### src/rtl/udc_pkg.sv
// Shared types and helpers for the up/down modulus counter.
package udc_pkg;

  localparam int unsigned DEF_WIDTH   = 8;
  localparam int unsigned DEF_PRESC_W = 4;

  // What the counter does on a given edge when no clear/load is pending
  typedef enum logic [2:0] {
    STEP_HOLD,
    STEP_INC,
    STEP_DEC,
    STEP_WRAP_LO,
    STEP_WRAP_HI,
    STEP_SAT
  } step_e;

  // Limit a value to the 0..mod range
  function automatic logic [31:0] clamp_to_mod(input logic [31:0] val, input logic [31:0] mod);
    return (val > mod) ? mod : val;
  endfunction

endpackage

### src/rtl/udc_prescaler.sv
// Step prescaler: counts enabled cycles 0..presc_div and ticks on the last one.
module udc_prescaler
  import udc_pkg::*;
#(
  parameter int unsigned PRESC_W = DEF_PRESC_W
) (
  input  logic               clk,
  input  logic               rst_n,
  input  logic               en,
  input  logic               clr,
  input  logic [PRESC_W-1:0] presc_div,
  output logic               tick
);

  logic [PRESC_W-1:0] cnt;
  logic               last_c;

  // Terminal compare uses >= so a shrinking presc_div cannot strand the counter
  assign last_c = (cnt >= presc_div);
  assign tick   = en & last_c & ~clr;

  // Prescaler count: cleared by clr, frozen while en is low
  always_ff @(posedge clk or negedge rst_n) begin
    if (!rst_n) begin
      cnt <= '0;
    end else if (clr) begin
      cnt <= '0;
    end else if (en) begin
      cnt <= last_c ? '0 : cnt + PRESC_W'(1);
    end
  end

endmodule

### src/rtl/updown_mod_counter.sv
// Up/down counter with runtime modulus, clear, load and wrap/saturate control.
// Optional step prescaler enabled by defining UDC_PRESCALE_EN.
module updown_mod_counter
  import udc_pkg::*;
#(
  parameter int unsigned WIDTH   = DEF_WIDTH,
  parameter int unsigned RST_VAL = 0,
  parameter int unsigned PRESC_W = DEF_PRESC_W
) (
  input  logic             clk,
  input  logic             rst_n,
  input  logic             en,
  input  logic             up,
  input  logic             clr,
  input  logic             load,
  input  logic [WIDTH-1:0] load_val,
  input  logic [WIDTH-1:0] modulus,
  input  logic             sat,
  output logic [WIDTH-1:0] count,
  output logic             at_max,
  output logic             at_zero,
  output logic             wrap
`ifdef UDC_PRESCALE_EN
  ,
  input  logic [PRESC_W-1:0] presc_div
`endif
);

  logic       step_q_c;
  step_e      step_c;
  logic [WIDTH-1:0] load_clamped_c;

`ifdef UDC_PRESCALE_EN
  logic presc_tick;

  // Clear or load restarts the prescaler period
  udc_prescaler #(
    .PRESC_W (PRESC_W)
  ) u_presc (
    .clk       (clk),
    .rst_n     (rst_n),
    .en        (en),
    .clr       (clr | load),
    .presc_div (presc_div),
    .tick      (presc_tick)
  );

  assign step_q_c = en & presc_tick;
`else
  logic presc_w_unused;
  assign presc_w_unused = 1'(PRESC_W);
  assign step_q_c       = en;
`endif

  assign load_clamped_c = WIDTH'(clamp_to_mod(32'(load_val), 32'(modulus)));

  // Terminal flags follow the registered count directly
  assign at_max  = (count >= modulus);
  assign at_zero = (count == '0);

  // Step decision for this edge
  always_comb begin
    step_c = STEP_HOLD;
    if (step_q_c) begin
      if (up) begin
        if (count < modulus) step_c = STEP_INC;
        else if (sat)        step_c = STEP_SAT;
        else                 step_c = STEP_WRAP_LO;
      end else begin
        if (count != '0)     step_c = STEP_DEC;
        else if (sat)        step_c = STEP_HOLD;
        else                 step_c = STEP_WRAP_HI;
      end
    end
  end

  // Count and wrap pulse registers; clr beats load beats step
  always_ff @(posedge clk or negedge rst_n) begin
    if (!rst_n) begin
      count <= WIDTH'(RST_VAL);
      wrap  <= 1'b0;
    end else if (clr) begin
      count <= '0;
      wrap  <= 1'b0;
    end else if (load) begin
      count <= load_clamped_c;
      wrap  <= 1'b0;
    end else begin
      wrap <= 1'b0;
      unique case (step_c)
        STEP_INC:     count <= count + WIDTH'(1);
        STEP_DEC:     count <= count - WIDTH'(1);
        STEP_SAT:     count <= modulus;
        STEP_WRAP_LO: begin
          count <= '0;
          wrap  <= 1'b1;
        end
        STEP_WRAP_HI: begin
          count <= modulus;
          wrap  <= 1'b1;
        end
        default:      count <= count;
      endcase
    end
  end

endmodule

### config.mk
export PLATFORM = ihp-sg13g2
export DESIGN_NAME = updown_mod_counter
export DESIGN_NICKNAME = d
export VERILOG_FILES = /design/src/rtl/udc_pkg.sv /design/src/rtl/udc_prescaler.sv /design/src/rtl/updown_mod_counter.sv
export SDC_FILE = /design/constraint.sdc
export NUM_CORES = 1
export LEC_CHECK = 0
export ABC_CLOCK_PERIOD_IN_PS = 1650
export BUFFER_PORTS_ARGS = -buffer_cell sg13g2_buf_4
export CAP_MARGIN = 20
export CORE_MARGIN = 24
export CORE_UTILIZATION = 56
export CTS_CLUSTER_SIZE = 5
export DETAILED_ROUTE_END_ITERATION = 7
export GPL_ROUTABILITY_DRIVEN = 0
export PLACE_DENSITY = 0.82
export SYNTH_ARGS = -nofsm -noshare
export SYNTH_HDL_FRONTEND = slang
export SYNTH_SLANG_ARGS = --single-unit
### constraint.sdc
create_clock -name clk -period 1.65 [get_ports clk]
set_input_delay 0.33 -clock clk [delete_from_list [all_inputs] [get_ports clk]]
set_output_delay 0.33 -clock clk [all_outputs]
set_load 0.1 [all_outputs]
# Yosys cells after proc, flatten, opt, wreduce, memory -nomap -nowiden
# Cells that the tools add are included.
totals:
  regBits: 9
  inputBits: 23
  output_inout_bits: 11
  wordCells: 30
classes:
  addsub: 2
  magnitude_cmp: 3
  eq_ne: 5
  muxes: 13
  n_reduce_logical: 5
op_table:
  columns: ["op", "n"]
  rows:
  - ["$pmux W8 S4", 1]
  - ["$mux W8", 3]
  - ["$mux W3", 6]
  - ["$add A8 B1 Y8 const B", 1]
  - ["$ge A8 B8 Y1", 1]
  - ["$gt A8 B8 Y1", 1]
  - ["$logic_not A8 Y1", 1]
  - ["$lt A8 B8 Y1", 1]
  - ["$reduce_bool A8 Y1", 1]
  - ["$sub A8 B1 Y8 const B", 1]
  - ["$eq A3 B2 Y1 const B", 2]
  - ["$eq A3 B3 Y1 const B", 2]
  - ["$reduce_bool A6 Y1", 1]
  - ["$reduce_or A2 Y1", 2]
  - ["$eq A3 B1 Y1 const B", 1]
  - ["$mux W1", 3]

# Depth between registers and ports, before layout
# Gate-level depths: netlist of run 1.
depth:
  ltp_word: 9
  ltp_mapped: 9

# Worst setup path before layout of run 1
# No wires, ideal clock.
synth_timing:
  kind: "flip-flop to flip-flop"
  from: "register count[2]"
  to: "register count[0]"
  arrival_ns: 1.792
  path_slack_ns: -0.274
  stages_incl_launch_ff: 9
  n_path_buf: 0
  period_less_slack_ns: 1.924
  path_cell_list: "dfrbpq_1 -> xor2_1 -> a221oi_1 -> a221oi_1 -> o21ai_1 -> a21oi_2 -> inv_1 -> a221oi_1 -> a22oi_1"
synth_via:
  elab_chain_cells: 9
synth_rtl:
  columns: ["item", "line_no", "rtl"]
  rows:
  - ["start, declared", "updown_mod_counter.sv:19", "output logic [WIDTH-1:0] count,"]
  - ["start signal, assigned", "updown_mod_counter.sv:80", "count <= WIDTH'(RST_VAL);"]
  - ["start signal, assigned", "updown_mod_counter.sv:86", "count <= load_clamped_c;"]
  - ["start signal, assigned", "updown_mod_counter.sv:91", "STEP_INC: count <= count + WIDTH'(1);"]
  - ["$lt A8 B8 Y1 or $reduce_bool A8 Y1 (tied branches)", "updown_mod_counter.sv:66, updown_mod_counter.sv:70", null]
  - ["$mux W3 (on tied branches)", "updown_mod_counter.sv:66, updown_mod_counter.sv:70", null]
  - ["$mux W3 *", "updown_mod_counter.sv:65", "if (up) begin"]
  - ["$mux W3 *", "updown_mod_counter.sv:64", "if (step_q_c) begin"]
  - ["$eq A3 B3 Y1", "updown_mod_counter.sv:90", "unique case (step_c)"]
  - ["$reduce_or A2 Y1 (no line)", null, null]
  - ["$pmux W8 S4", "updown_mod_counter.sv:90", null]
  - ["$mux W8", "updown_mod_counter.sv:85", "end else if (load) begin"]
  - ["$mux W8", "updown_mod_counter.sv:82", "end else if (clr) begin"]
# Every way passes the cells marked *; elsewhere a longest branch is shown, timed or not.
# A chain may end at the register's enable or synchronous reset.

# Worst setup path in the final report of run 1
layout_timing:
  from: "input port modulus[2]"
  to: "output port at_max"
layout_via:
  elab_chain_cells: 1
layout_rtl:
  columns: ["item", "line_no", "rtl"]
  rows:
  - ["start, declared", "updown_mod_counter.sv:17", "input logic [WIDTH-1:0] modulus,"]
  - ["$ge A8 B8 Y1", "updown_mod_counter.sv:58", "assign at_max = (count >= modulus);"]
  - ["end, declared", "updown_mod_counter.sv:20", "output logic at_max,"]
# No other way between the ends.

==> results of run 1 <==
## cells in the final DEF, fill, tap and decap left out, drive strengths merged, types with 6 or more instances in the layout
cell and count:
a221oi 12, o21ai 18, and2 10, nand2 23, inv 23, nor2 14
a21oi 10, buf 77, nor3 10, nand3 13, dfrbpq 9, nor4 6
nand2b 16
## per-layer routing
layer / share of wire (%) / vias to the layer above / global-route usage, %
Metal2: 49 / 813 / 19.6
Metal3: 41 / 105 / 10.1
Metal5: 0 / - / 0
Metal4: 10 / 0 / 0.575
Metal1: - / 870 / -
## logic make-up (layout without fill, tap and decap cells)
family | count (synthesis) | after routing | synth area share, %
XOR/XNOR | 6 | 6 | 3.85
buffers and inverters | 25 | 100 | 6.89
flip-flops | 9 | 9 | 19.5
AO/OA/AOI/OAI | 45 | 45 | 22.0
multiplexers | 5 | 5 | 4.01
AND/OR/NAND/NOR | 109 | 109 | 43.8
## power by group
| part | switching [mW] | total (mW) | internal, mW |
|---|---|---|---|
| clock | 0.0434 | 0.0812 | 0.0378 |
| sequential | 0.0293 | 0.367 | 0.338 |
| combinational | 0.341 | 0.568 | 0.227 |
## cell type report
| cell class | instances | area, sq um | share of cell area, % |
|---|---|---|---|
| clock buffer | 3 | 27.2 | 0.871 |
| clock inverter | 1 | 5.44 | 0.174 |
| inverter | 22 | 129 | 4.12 |
| multi-input combinational | 165 | 1670 | 53.5 |
| sequential | 9 | 454 | 14.5 |
| timing repair buffer | 74 | 840 | 26.9 |
## timing repair
| item | CTS | global route |
|---|---|---|
| pin swaps | 2 | 11 |
| gates resized for setup | 2 | 1 |
| hold buffers | 0 | 0 |
| gates cloned | 0 | 0 |
| setup endpoints to repair | 1 | 7 |
| setup buffers | 2 | 14 |
## final timing paths
path / startpoint / end / slack (ns) / cells after the start
setup / recovery: modulus[2] / at_max / 0.01 / 9
hold / removal: sat / wrap$_DFF_PN0_ / 0.33 / 2
setup reg to reg: count[3]$_DFFE_PN0P_ / count[1]$_DFFE_PN0P_ / 0.07 / 11
hold reg to reg: count[4]$_DFFE_PN0P_ / count[4]$_DFFE_PN0P_ / 0.41 / 2
max in group asynchronous: rst_n / count[7]$_DFFE_PN0P_ / 1.04 / 2
min in group asynchronous: rst_n / count[2]$_DFFE_PN0P_ / 0.36 / 1
## flip-flops by register name, summed over array words and instances (netlist names)
register and count:
count 8, wrap 1
## worst reg2reg max path: cells and delay by family (launching register included)
family	cells	stage delay, ns
flops	1	0.23
simple gates	2	0.16
compound gates	4	0.57
buf+inv	4	0.38
xor+xnor	1	0.11
==> metrics, run 1 <==
WL final=6550 um; I/O pins=34; critical path startpoint category=input pin; TNS Setup=0 ns; max-fanout violation count=0; DRT iter0 DRCs=136; largest net degree at the start of global routing=9; Core ar.=3830 sq um; Setup Skew=0.00436 ns; Clock Tree Buf Depth=2; slew of the pin with the lowest slew margin=0.253 ns; post-synth top area share=19.5%; status=finished, final reports clean; drt wl/cell=23.9 um; Top FF cell, synth=dfrbpq_1; die area=12500 sq um; LEAKAGE=67.9 nW; Crit path required time=1.32 ns; Yosys reg bits=9; total grt overflow=0; YS warnings=1; GRT Util Overall=7.27%; Crit path largest cell delay=0.16 ns; Clk Latency, worst-skew pair=0.15 ns; Slew Viols, Final=0; FP Rows=16; Power Total=1.02 mW; final core utilization=81.6%; Top cell by count, worst path=a221oi_1; cells after synthesis=199; number of global-route vias before repair=1640; Seq/Total Area, Yosys=19.5%; critical path endpoint category=primary output; delay-heaviest family, CP=compound AO/OA/AOI/OAI gates; CTS tree=done; drt drc=0; Synth Net Count=222; Tcrit/Tclk final=99.1%; post-synth top area cell=dfrbpq_1; Ant. Diodes=0; Pwr Density=325 nW/um^2; slew margin rel.=89.9%; Critical Path, Cell by Cell=buf_4 > xor2_1 > a221oi_1 > a221oi_1 > buf_1 > o21ai_1 > a21oi_2 > inv_2 > buf_16; final hold violations=0; cell area after layout=3130 sq um; Metal4 Wirelength=680 um; Synth area leaders=dfrbpq_1 (19%), a221oi_1 (7.7%), nand2_1 (7.4%); DIE HEIGHT=112 um; Fillers=170; Metal3 wire len=2660 um; Syn Area/Cell=11.4 sq um; Metal2 WL=3210 um; CTS sink cnt=9; HP Class=in2reg; Post-Syn Area=2260 sq um; Slowest-stage cell, CP=a221oi_1; crit path buf inv count=4; Max-Cap Viols=0; Clock Pin Slew Worst Setup and Hold Paths=0.05 ns; pre-CTS WS=-0.104 ns; Tap Cells=0; Layout area overhead=38.1%; most instantiated library cell after synthesis=nand2_1; share of layout cells above drive strength 1=21.9%; worst path arrival time=1.31 ns; Crit Path Class=in2out; Buffers on Ports=33; RSZ-0062 raised after global routing=yes; hold slack=0.327 ns; setup slack after layout=0.0148 ns; f_max=0.612 GHz; initial antenna violation count=0; CTS buffer count=3; CTS H-tree depth=1; first-pass GRT wire length=10300 um; final cell count without fillers=274; clock root buffer=buf_2; post-DR vias/cell=6.53; nets@finish=298; CP max FO=4; Starting Density=59.1%; Placed Instance Area=2940 sq um; DP Wirelength=5540 um; VDD IR max=2.24 mV; unique cell type count in the Yosys netlist=30; commonest cells in the netlist=nand2_1 (23), inv_1 (20), o21ai_1 (18); Routed Antenna Nets=0; Die Span X=112 um; Post-Place Cells=254; final setup vio count=0; Vias=1788; Min Clock Period, post-route=1.64 ns; drt pass-1 iters=4
(Power assumes the default switching activity.)
==> run 2, diff against run 1 <==
Settings changed: CORE_MARGIN 24 to 20.
==> run 2 against run 1 <==
Net effect: clock power shrank 0.5%; first-iteration DRC count grew 83%; hold slack gained 0.0040 ns; total power shrank 0.84%; die area shrank 14%.
==> metrics, run 2 (synthesis results as in run 1) <==
status=finished, final reports clean (unchanged); CTS buffer count=3 (unchanged); CTS H-tree depth=1 (unchanged); DRT iter0 DRCs=249 (was 136); number of global-route vias before repair=1601 (was 1640); crit path buf inv count=6 (was 4); Crit. Startpoint=modulus[0] (was modulus[2]); crit path to=at_max (unchanged); Buffers on Ports=33 (unchanged); GRT busiest layer=Metal2 (unchanged); max reg flops=8 (unchanged); Net Sw Power=0.411 mW (was 0.413 mW); slew of the pin with the lowest slew margin=0.276 ns (was 0.253 ns); clock root buffer=buf_2 (unchanged); Int Pwr=0.597 mW (was 0.603 mW); Core ar.=3830 sq um (unchanged); Largest regs=count x8, wrap x1 (unchanged); critical path startpoint category=input pin (unchanged); share of layout cells above drive strength 1=22.7% (was 21.9%); Worst R2R Setup Slack=0.05 ns (was 0.07 ns); Max-Cap Viols=0 (unchanged); sequential share of power=37.0% (was 36.1%); Die Span X=104 um (was 112 um); final cell count without fillers=269 (was 274); hold_buf cts=0 (unchanged); cell area after layout=3080 sq um (was 3130 sq um); Tap Cells=0 (unchanged); Slew Viols, Final=0 (unchanged); FP Rows=16 (unchanged); Clock Tree Buf Depth=2 (unchanged); GR Metal3 Demand/Resource=11.4% (was 10.1%); grt Metal2 use=22.7% (was 19.6%); most frequent cells in the layout=buf_4 (32), buf_1 (30), nand2_1 (22) (was buf_1 (34), buf_4 (33), nand2_1 (23)); die area=10700 sq um (was 12500 sq um); CTS sink cnt=9 (unchanged); CP max FO=3 (was 4); delay-heaviest family, CP=buffers and inverters (was compound AO/OA/AOI/OAI gates); largest net degree at the start of global routing=9 (unchanged); Pwr Density=328 nW/um^2 (was 325 nW/um^2); Clock Pin Slew Worst Setup and Hold Paths=0.05 ns (about the same); final hold violations=0 (unchanged); most common cell after layout, fill and taps aside=buf_4 (was buf_1); hold slack=0.331 ns (was 0.327 ns); Layout area overhead=35.8% (was 38.1%); slew margin rel.=89.0% (was 89.9%); Crit path required time=1.32 ns (about the same); LEAKAGE=67.9 nW (about the same); Min Clock Period, post-route=1.64 ns (about the same); Clock power frac=8.0% (about the same); RSZ-0062 raised after global routing=yes (unchanged); GRT Util Overall=8.12% (was 7.27%); first-pass GRT wire length=9970 um (was 10300 um); nets@finish=293 (was 298); final setup vio count=0 (unchanged); I/O pins=34 (unchanged); TNS Setup=0 ns (unchanged); critical path endpoint category=primary output (unchanged); max-fanout violation count=0 (unchanged); worst path arrival time=1.31 ns (about the same); endpoint of the most critical register-to-register path=count[6]$_DFFE_PN0P_ (was count[1]$_DFFE_PN0P_); Setup Skew=0.00719 ns (was 0.00436 ns); drt pass-1 iters=4 (unchanged); CTS tree=done (unchanged); Combinational Power Share=55.0% (was 55.9%); Crit Path Class=in2out (unchanged); total grt overflow=0 (unchanged); Placed Instance Area=2910 sq um (was 2940 sq um); drt drc=0 (unchanged); initial antenna violation count=0 (unchanged); f_max=0.609 GHz (was 0.612 GHz); Vias=1754 (was 1788); DP Wirelength=5250 um (was 5540 um); Starting Density=59.1% (unchanged); DIE HEIGHT=104 um (was 112 um); Critical R2R Launch=count[3]$_DFFE_PN0P_ (unchanged); Slowest-stage cell, CP=a221oi_1 (unchanged); Routed Antenna Nets=0 (unchanged); Reg2Reg Depth=7 (was 11); switching share of power=40.8% (was 40.7%); Crit path largest cell delay=0.17 ns (was 0.16 ns); Clk Latency, worst-skew pair=0.15 ns (about the same); VDD IR max=2.92 mV (was 2.24 mV); number of cells on the critical path=10 (was 9); Ant. Diodes=0 (unchanged); drt wl/cell=23.6 um (was 23.9 um); WL final=6350 um (was 6550 um); Post-Place Cells=253 (was 254); HP Class=in2reg (unchanged); Critical Path, Cell by Cell=buf_4 > buf_1 > a221oi_1 > buf_1 > nand2_2 > a221oi_1 > buf_2 > a21oi_2 > inv_2 > buf_16 (was buf_4 > xor2_1 > a221oi_1 > a221oi_1 > buf_1 > o21ai_1 > a21oi_2 > inv_2 > buf_16); largest register by flop count=count (unchanged); post-DR vias/cell=6.52 (was 6.53); Metal4 Use GR=0% (was 0.575%); Tcrit/Tclk final=99.6% (was 99.1%)
-- run 2: stage by stage --
| stage | total power [mW] | setup WS (ns) | utilization (%) |
|---|---|---|---|
| after global routing | 1.06 | -0.0547 | 80.3 |
| after floorplan | 0.714 | 0.0715 | - |
| after detailed placement | 0.882 | -0.136 | 76.0 |
| final | 1.01 | 0.00665 | 80.3 |
| after global placement | 0.870 | -0.0688 | 76.0 |
| after CTS | 0.969 | 0.00680 | 77.3 |
-- run 2: power groups by stage --
stage                     clock network, mW  registers, mW  logic, mW
after floorplan                           0          0.469      0.245
after global placement                    0          0.378      0.492
after global routing                 0.0879          0.377      0.592
after CTS                            0.0819          0.374      0.513
after detailed placement                  0          0.378      0.504
final                                0.0808          0.373      0.554
-- run 2: how the worst min path moves through the flow --
| stage | startpoint | to | slack (ns) | cells after the start |
|---|---|---|---|---|
| CTS | sat | wrap$_DFF_PN0_ | 0.33 | 2 |
| global placement | count[1]$_DFFE_PN0P_ | count[1]$_DFFE_PN0P_ | 0.40 | 2 |
| detailed placement | count[4]$_DFFE_PN0P_ | count[4]$_DFFE_PN0P_ | 0.40 | 2 |
| global route | sat | wrap$_DFF_PN0_ | 0.33 | 2 |
| finish | sat | wrap$_DFF_PN0_ | 0.33 | 2 |
| floorplan | sat | wrap$_DFF_PN0_ | 0.39 | 1 |
-- run 2: routing by layer --
metal	vias to the layer above	wire, um
Metal2	782	3240
Metal1	859	-
Metal3	113	2550
Metal4	0	557
Metal5	-	0
-- run 2: final cells by class --
type,instances,area [sq um]
inverter,22,129
sequential,9,454
clock buffer,3,27.2
fill,186,757
clock inverter,1,5.44
multi-input combinational,165,1680
timing repair buffer,69,782
-- run 2: worst reg2reg max path: stages (launching register included) --
cell	delay, ns
dfrbpq_2	0.23
nor4_1	0.28
nand3_1	0.23
o21ai_1	0.18
and2_1	0.21
nor2_1	0.06
a221oi_1	0.20
o21ai_1	0.08
-- run 2: timing repair --
action                     4_1_cts  5_1_grt
resized for setup                1        6
setup endpoints to repair        1        8
pin swaps                        2       11
setup buffers                    1       11
==> run 3, diff against run 2 <==
Settings changed: CTS_BUF_LIST set to sg13g2_buf_16, CTS_CLUSTER_DIAMETER set to 100.
==> run 3 against run 2 <==
Net effect: final cell count decreased by 1.5%; clock power rose to 4.2 times the previous value; total power up 26%; register-to-register slack gained 0.05 ns; wire length shrank 0.49%; combinational power barely moved.
==> metrics, run 3 (synthesis results as in run 1) <==
pre-CTS WS=-0.136 ns (unchanged); Crit. Startpoint=modulus[5] (was modulus[0]); largest net degree at the start of global routing=9 (unchanged); Int Pwr=0.827 mW (was 0.597 mW); RSZ-0062 raised after global routing=yes (unchanged); Clock Tree Buf Depth=2 (unchanged); max-fanout violation count=0 (unchanged); nets@finish=289 (was 293); die area=10700 sq um (unchanged); Critical R2R Launch=count[0]$_DFFE_PN0P_ (was count[3]$_DFFE_PN0P_); initial antenna violation count=0 (unchanged); cell area after layout=3200 sq um (was 3080 sq um); status=finished, final reports clean (unchanged); worst path arrival time=1.29 ns (was 1.31 ns); clock root buffer=buf_16 (was buf_2); switching share of power=34.7% (was 40.8%); DP Wirelength=5250 um (unchanged); LEAKAGE=67.7 nW (was 67.9 nW); WL final=6320 um (was 6350 um); Tcrit/Tclk final=98.4% (was 99.6%); DIE HEIGHT=104 um (unchanged); first-pass GRT wire length=10100 um (was 9970 um); Hold Path Stages=2 (unchanged); Crit path required time=1.32 ns (about the same); Tap Cells=0 (unchanged); Min Clock Period, post-route=1.62 ns (was 1.64 ns); min-delay src=sat (unchanged); total grt overflow=0 (unchanged); Routed Antenna Nets=0 (unchanged); Metal4 Wirelength=558 um (was 557 um); critical path startpoint category=input pin (unchanged); sequential share of power=29.7% (was 37.0%); DRT iter0 DRCs=192 (was 249); Ant. Diodes=0 (unchanged); Max-Cap Viols=0 (unchanged); post-DR vias/cell=6.77 (was 6.52); Net Sw Power=0.440 mW (was 0.411 mW); Pwr Density=396 nW/um^2 (was 328 nW/um^2); Layout area overhead=41.3% (was 35.8%); Combinational Power Share=43.5% (was 55.0%); f_max=0.616 GHz (was 0.609 GHz); slew margin rel.=89.6% (was 89.0%); max reg flops=8 (unchanged); drt pass-1 iters=5 (was 4); Setup Skew=0.000694 ns (was 0.00719 ns); Vias=1794 (was 1754); final setup vio count=0 (unchanged); setup slack after layout=0.0263 ns (was 0.00665 ns); Clock Pin Slew Worst Setup and Hold Paths=0.02 ns (was 0.05 ns); share of layout cells above drive strength 1=22.6% (was 22.7%); final core utilization=83.5% (was 80.3%); largest register by flop count=count (unchanged); CTS tree=done (unchanged); most frequent cells in the layout=buf_4 (30), buf_1 (26), nand2_1 (23) (was buf_4 (32), buf_1 (30), nand2_1 (22)); Buffers on Ports=33 (unchanged); drt drc=0 (unchanged); final hold violations=0 (unchanged); Metal2 WL=3210 um (was 3240 um); CP max FO=5 (was 3); VDD IR max=2.43 mV (was 2.92 mV); Largest regs=count x8, wrap x1 (unchanged); Reg2Reg Depth=10 (was 7); I/O pins=34 (unchanged); slew of the pin with the lowest slew margin=0.261 ns (was 0.276 ns); CTS H-tree depth=1 (unchanged); Clk Latency, worst-skew pair=0.12 ns (was 0.15 ns); most common cell after layout, fill and taps aside=buf_4 (unchanged); HP Class=in2reg (unchanged); Metal3 wire len=2540 um (was 2550 um); Clock power frac=26.8% (was 8.0%); Placed Instance Area=2910 sq um (unchanged); FP Rows=16 (unchanged); GRT Util Overall=8.37% (was 8.12%); number of global-route vias before repair=1600 (was 1601); hold slack=0.363 ns (was 0.331 ns); Slew Viols, Final=0 (unchanged); CTS sink cnt=9 (unchanged); drt wl/cell=23.9 um (was 23.6 um); critical path endpoint category=primary output (unchanged); Crit Path Class=in2out (unchanged); Die Span X=104 um (unchanged); Core ar.=3830 sq um (unchanged); CTS buffer count=3 (unchanged); Starting Density=59.1% (unchanged)
==> run 3: metal layers <==
layer	vias up	GRT usage (%)	part of all wire [%]
Metal4	6	0	8.8
Metal5	-	0	0.28
Metal1	853	-	-
Metal2	802	23.9	51
Metal3	133	11.4	40
==> run 3: power by group through the flow <==
stage | clock network, mW | registers, mW | logic, mW
after floorplan | 0 | 0.469 | 0.245
after detailed placement | 0 | 0.378 | 0.504
after CTS | 0.342 | 0.377 | 0.516
final | 0.340 | 0.376 | 0.552
after global placement | 0 | 0.378 | 0.492
after global routing | 0.348 | 0.380 | 0.588
==> run 3: worst max-delay path, cell delays in order <==
cell and delay (ns):
buf_4 0.06, nand2b_2 0.12, a21oi_2 0.14, nor2_1 0.08, a221oi_1 0.20, buf_1 0.15
a21oi_2 0.05, inv_2 0.07, buf_16 0.10
==> run 3: final timing paths <==
path	slack [ns]	end
max in group asynchronous	1.01	count[7]$_DFFE_PN0P_
min in group asynchronous	0.39	count[1]$_DFFE_PN0P_
max reg2reg	0.10	count[0]$_DFFE_PN0P_
min	0.36	wrap$_DFF_PN0_
min reg2reg	0.41	count[4]$_DFFE_PN0P_
max	0.03	at_max
==> run 3: timing repair <==
item,in CTS,in global routing
hold buffers,0,0
endpoints found under the setup margin,2,8
gates resized for setup,1,7
endpoints found under the hold margin,0,0
pin swaps,1,12
cloned,0,0
setup buffers,1,7
==> run 3: through the flow <==
stage	power, mW	instances	setup TNS, ns
floorplan	0.714	199	0
CTS	1.23	258	0
global route	1.32	265	-0.152
global placement	0.870	253	-0.220
detailed placement	0.882	253	-0.603
finish	1.27	265	0
==> run 3: area by class of cell <==
cell class | instances | area [sq um]
Clock inverter | 1 | 5.44
Inverter | 22 | 129
Fill cell | 161 | 633
Multi-Input combinational cell | 165 | 1680
Sequential cell | 9 | 454
Clock buffer | 3 | 136
Timing Repair Buffer | 65 | 793
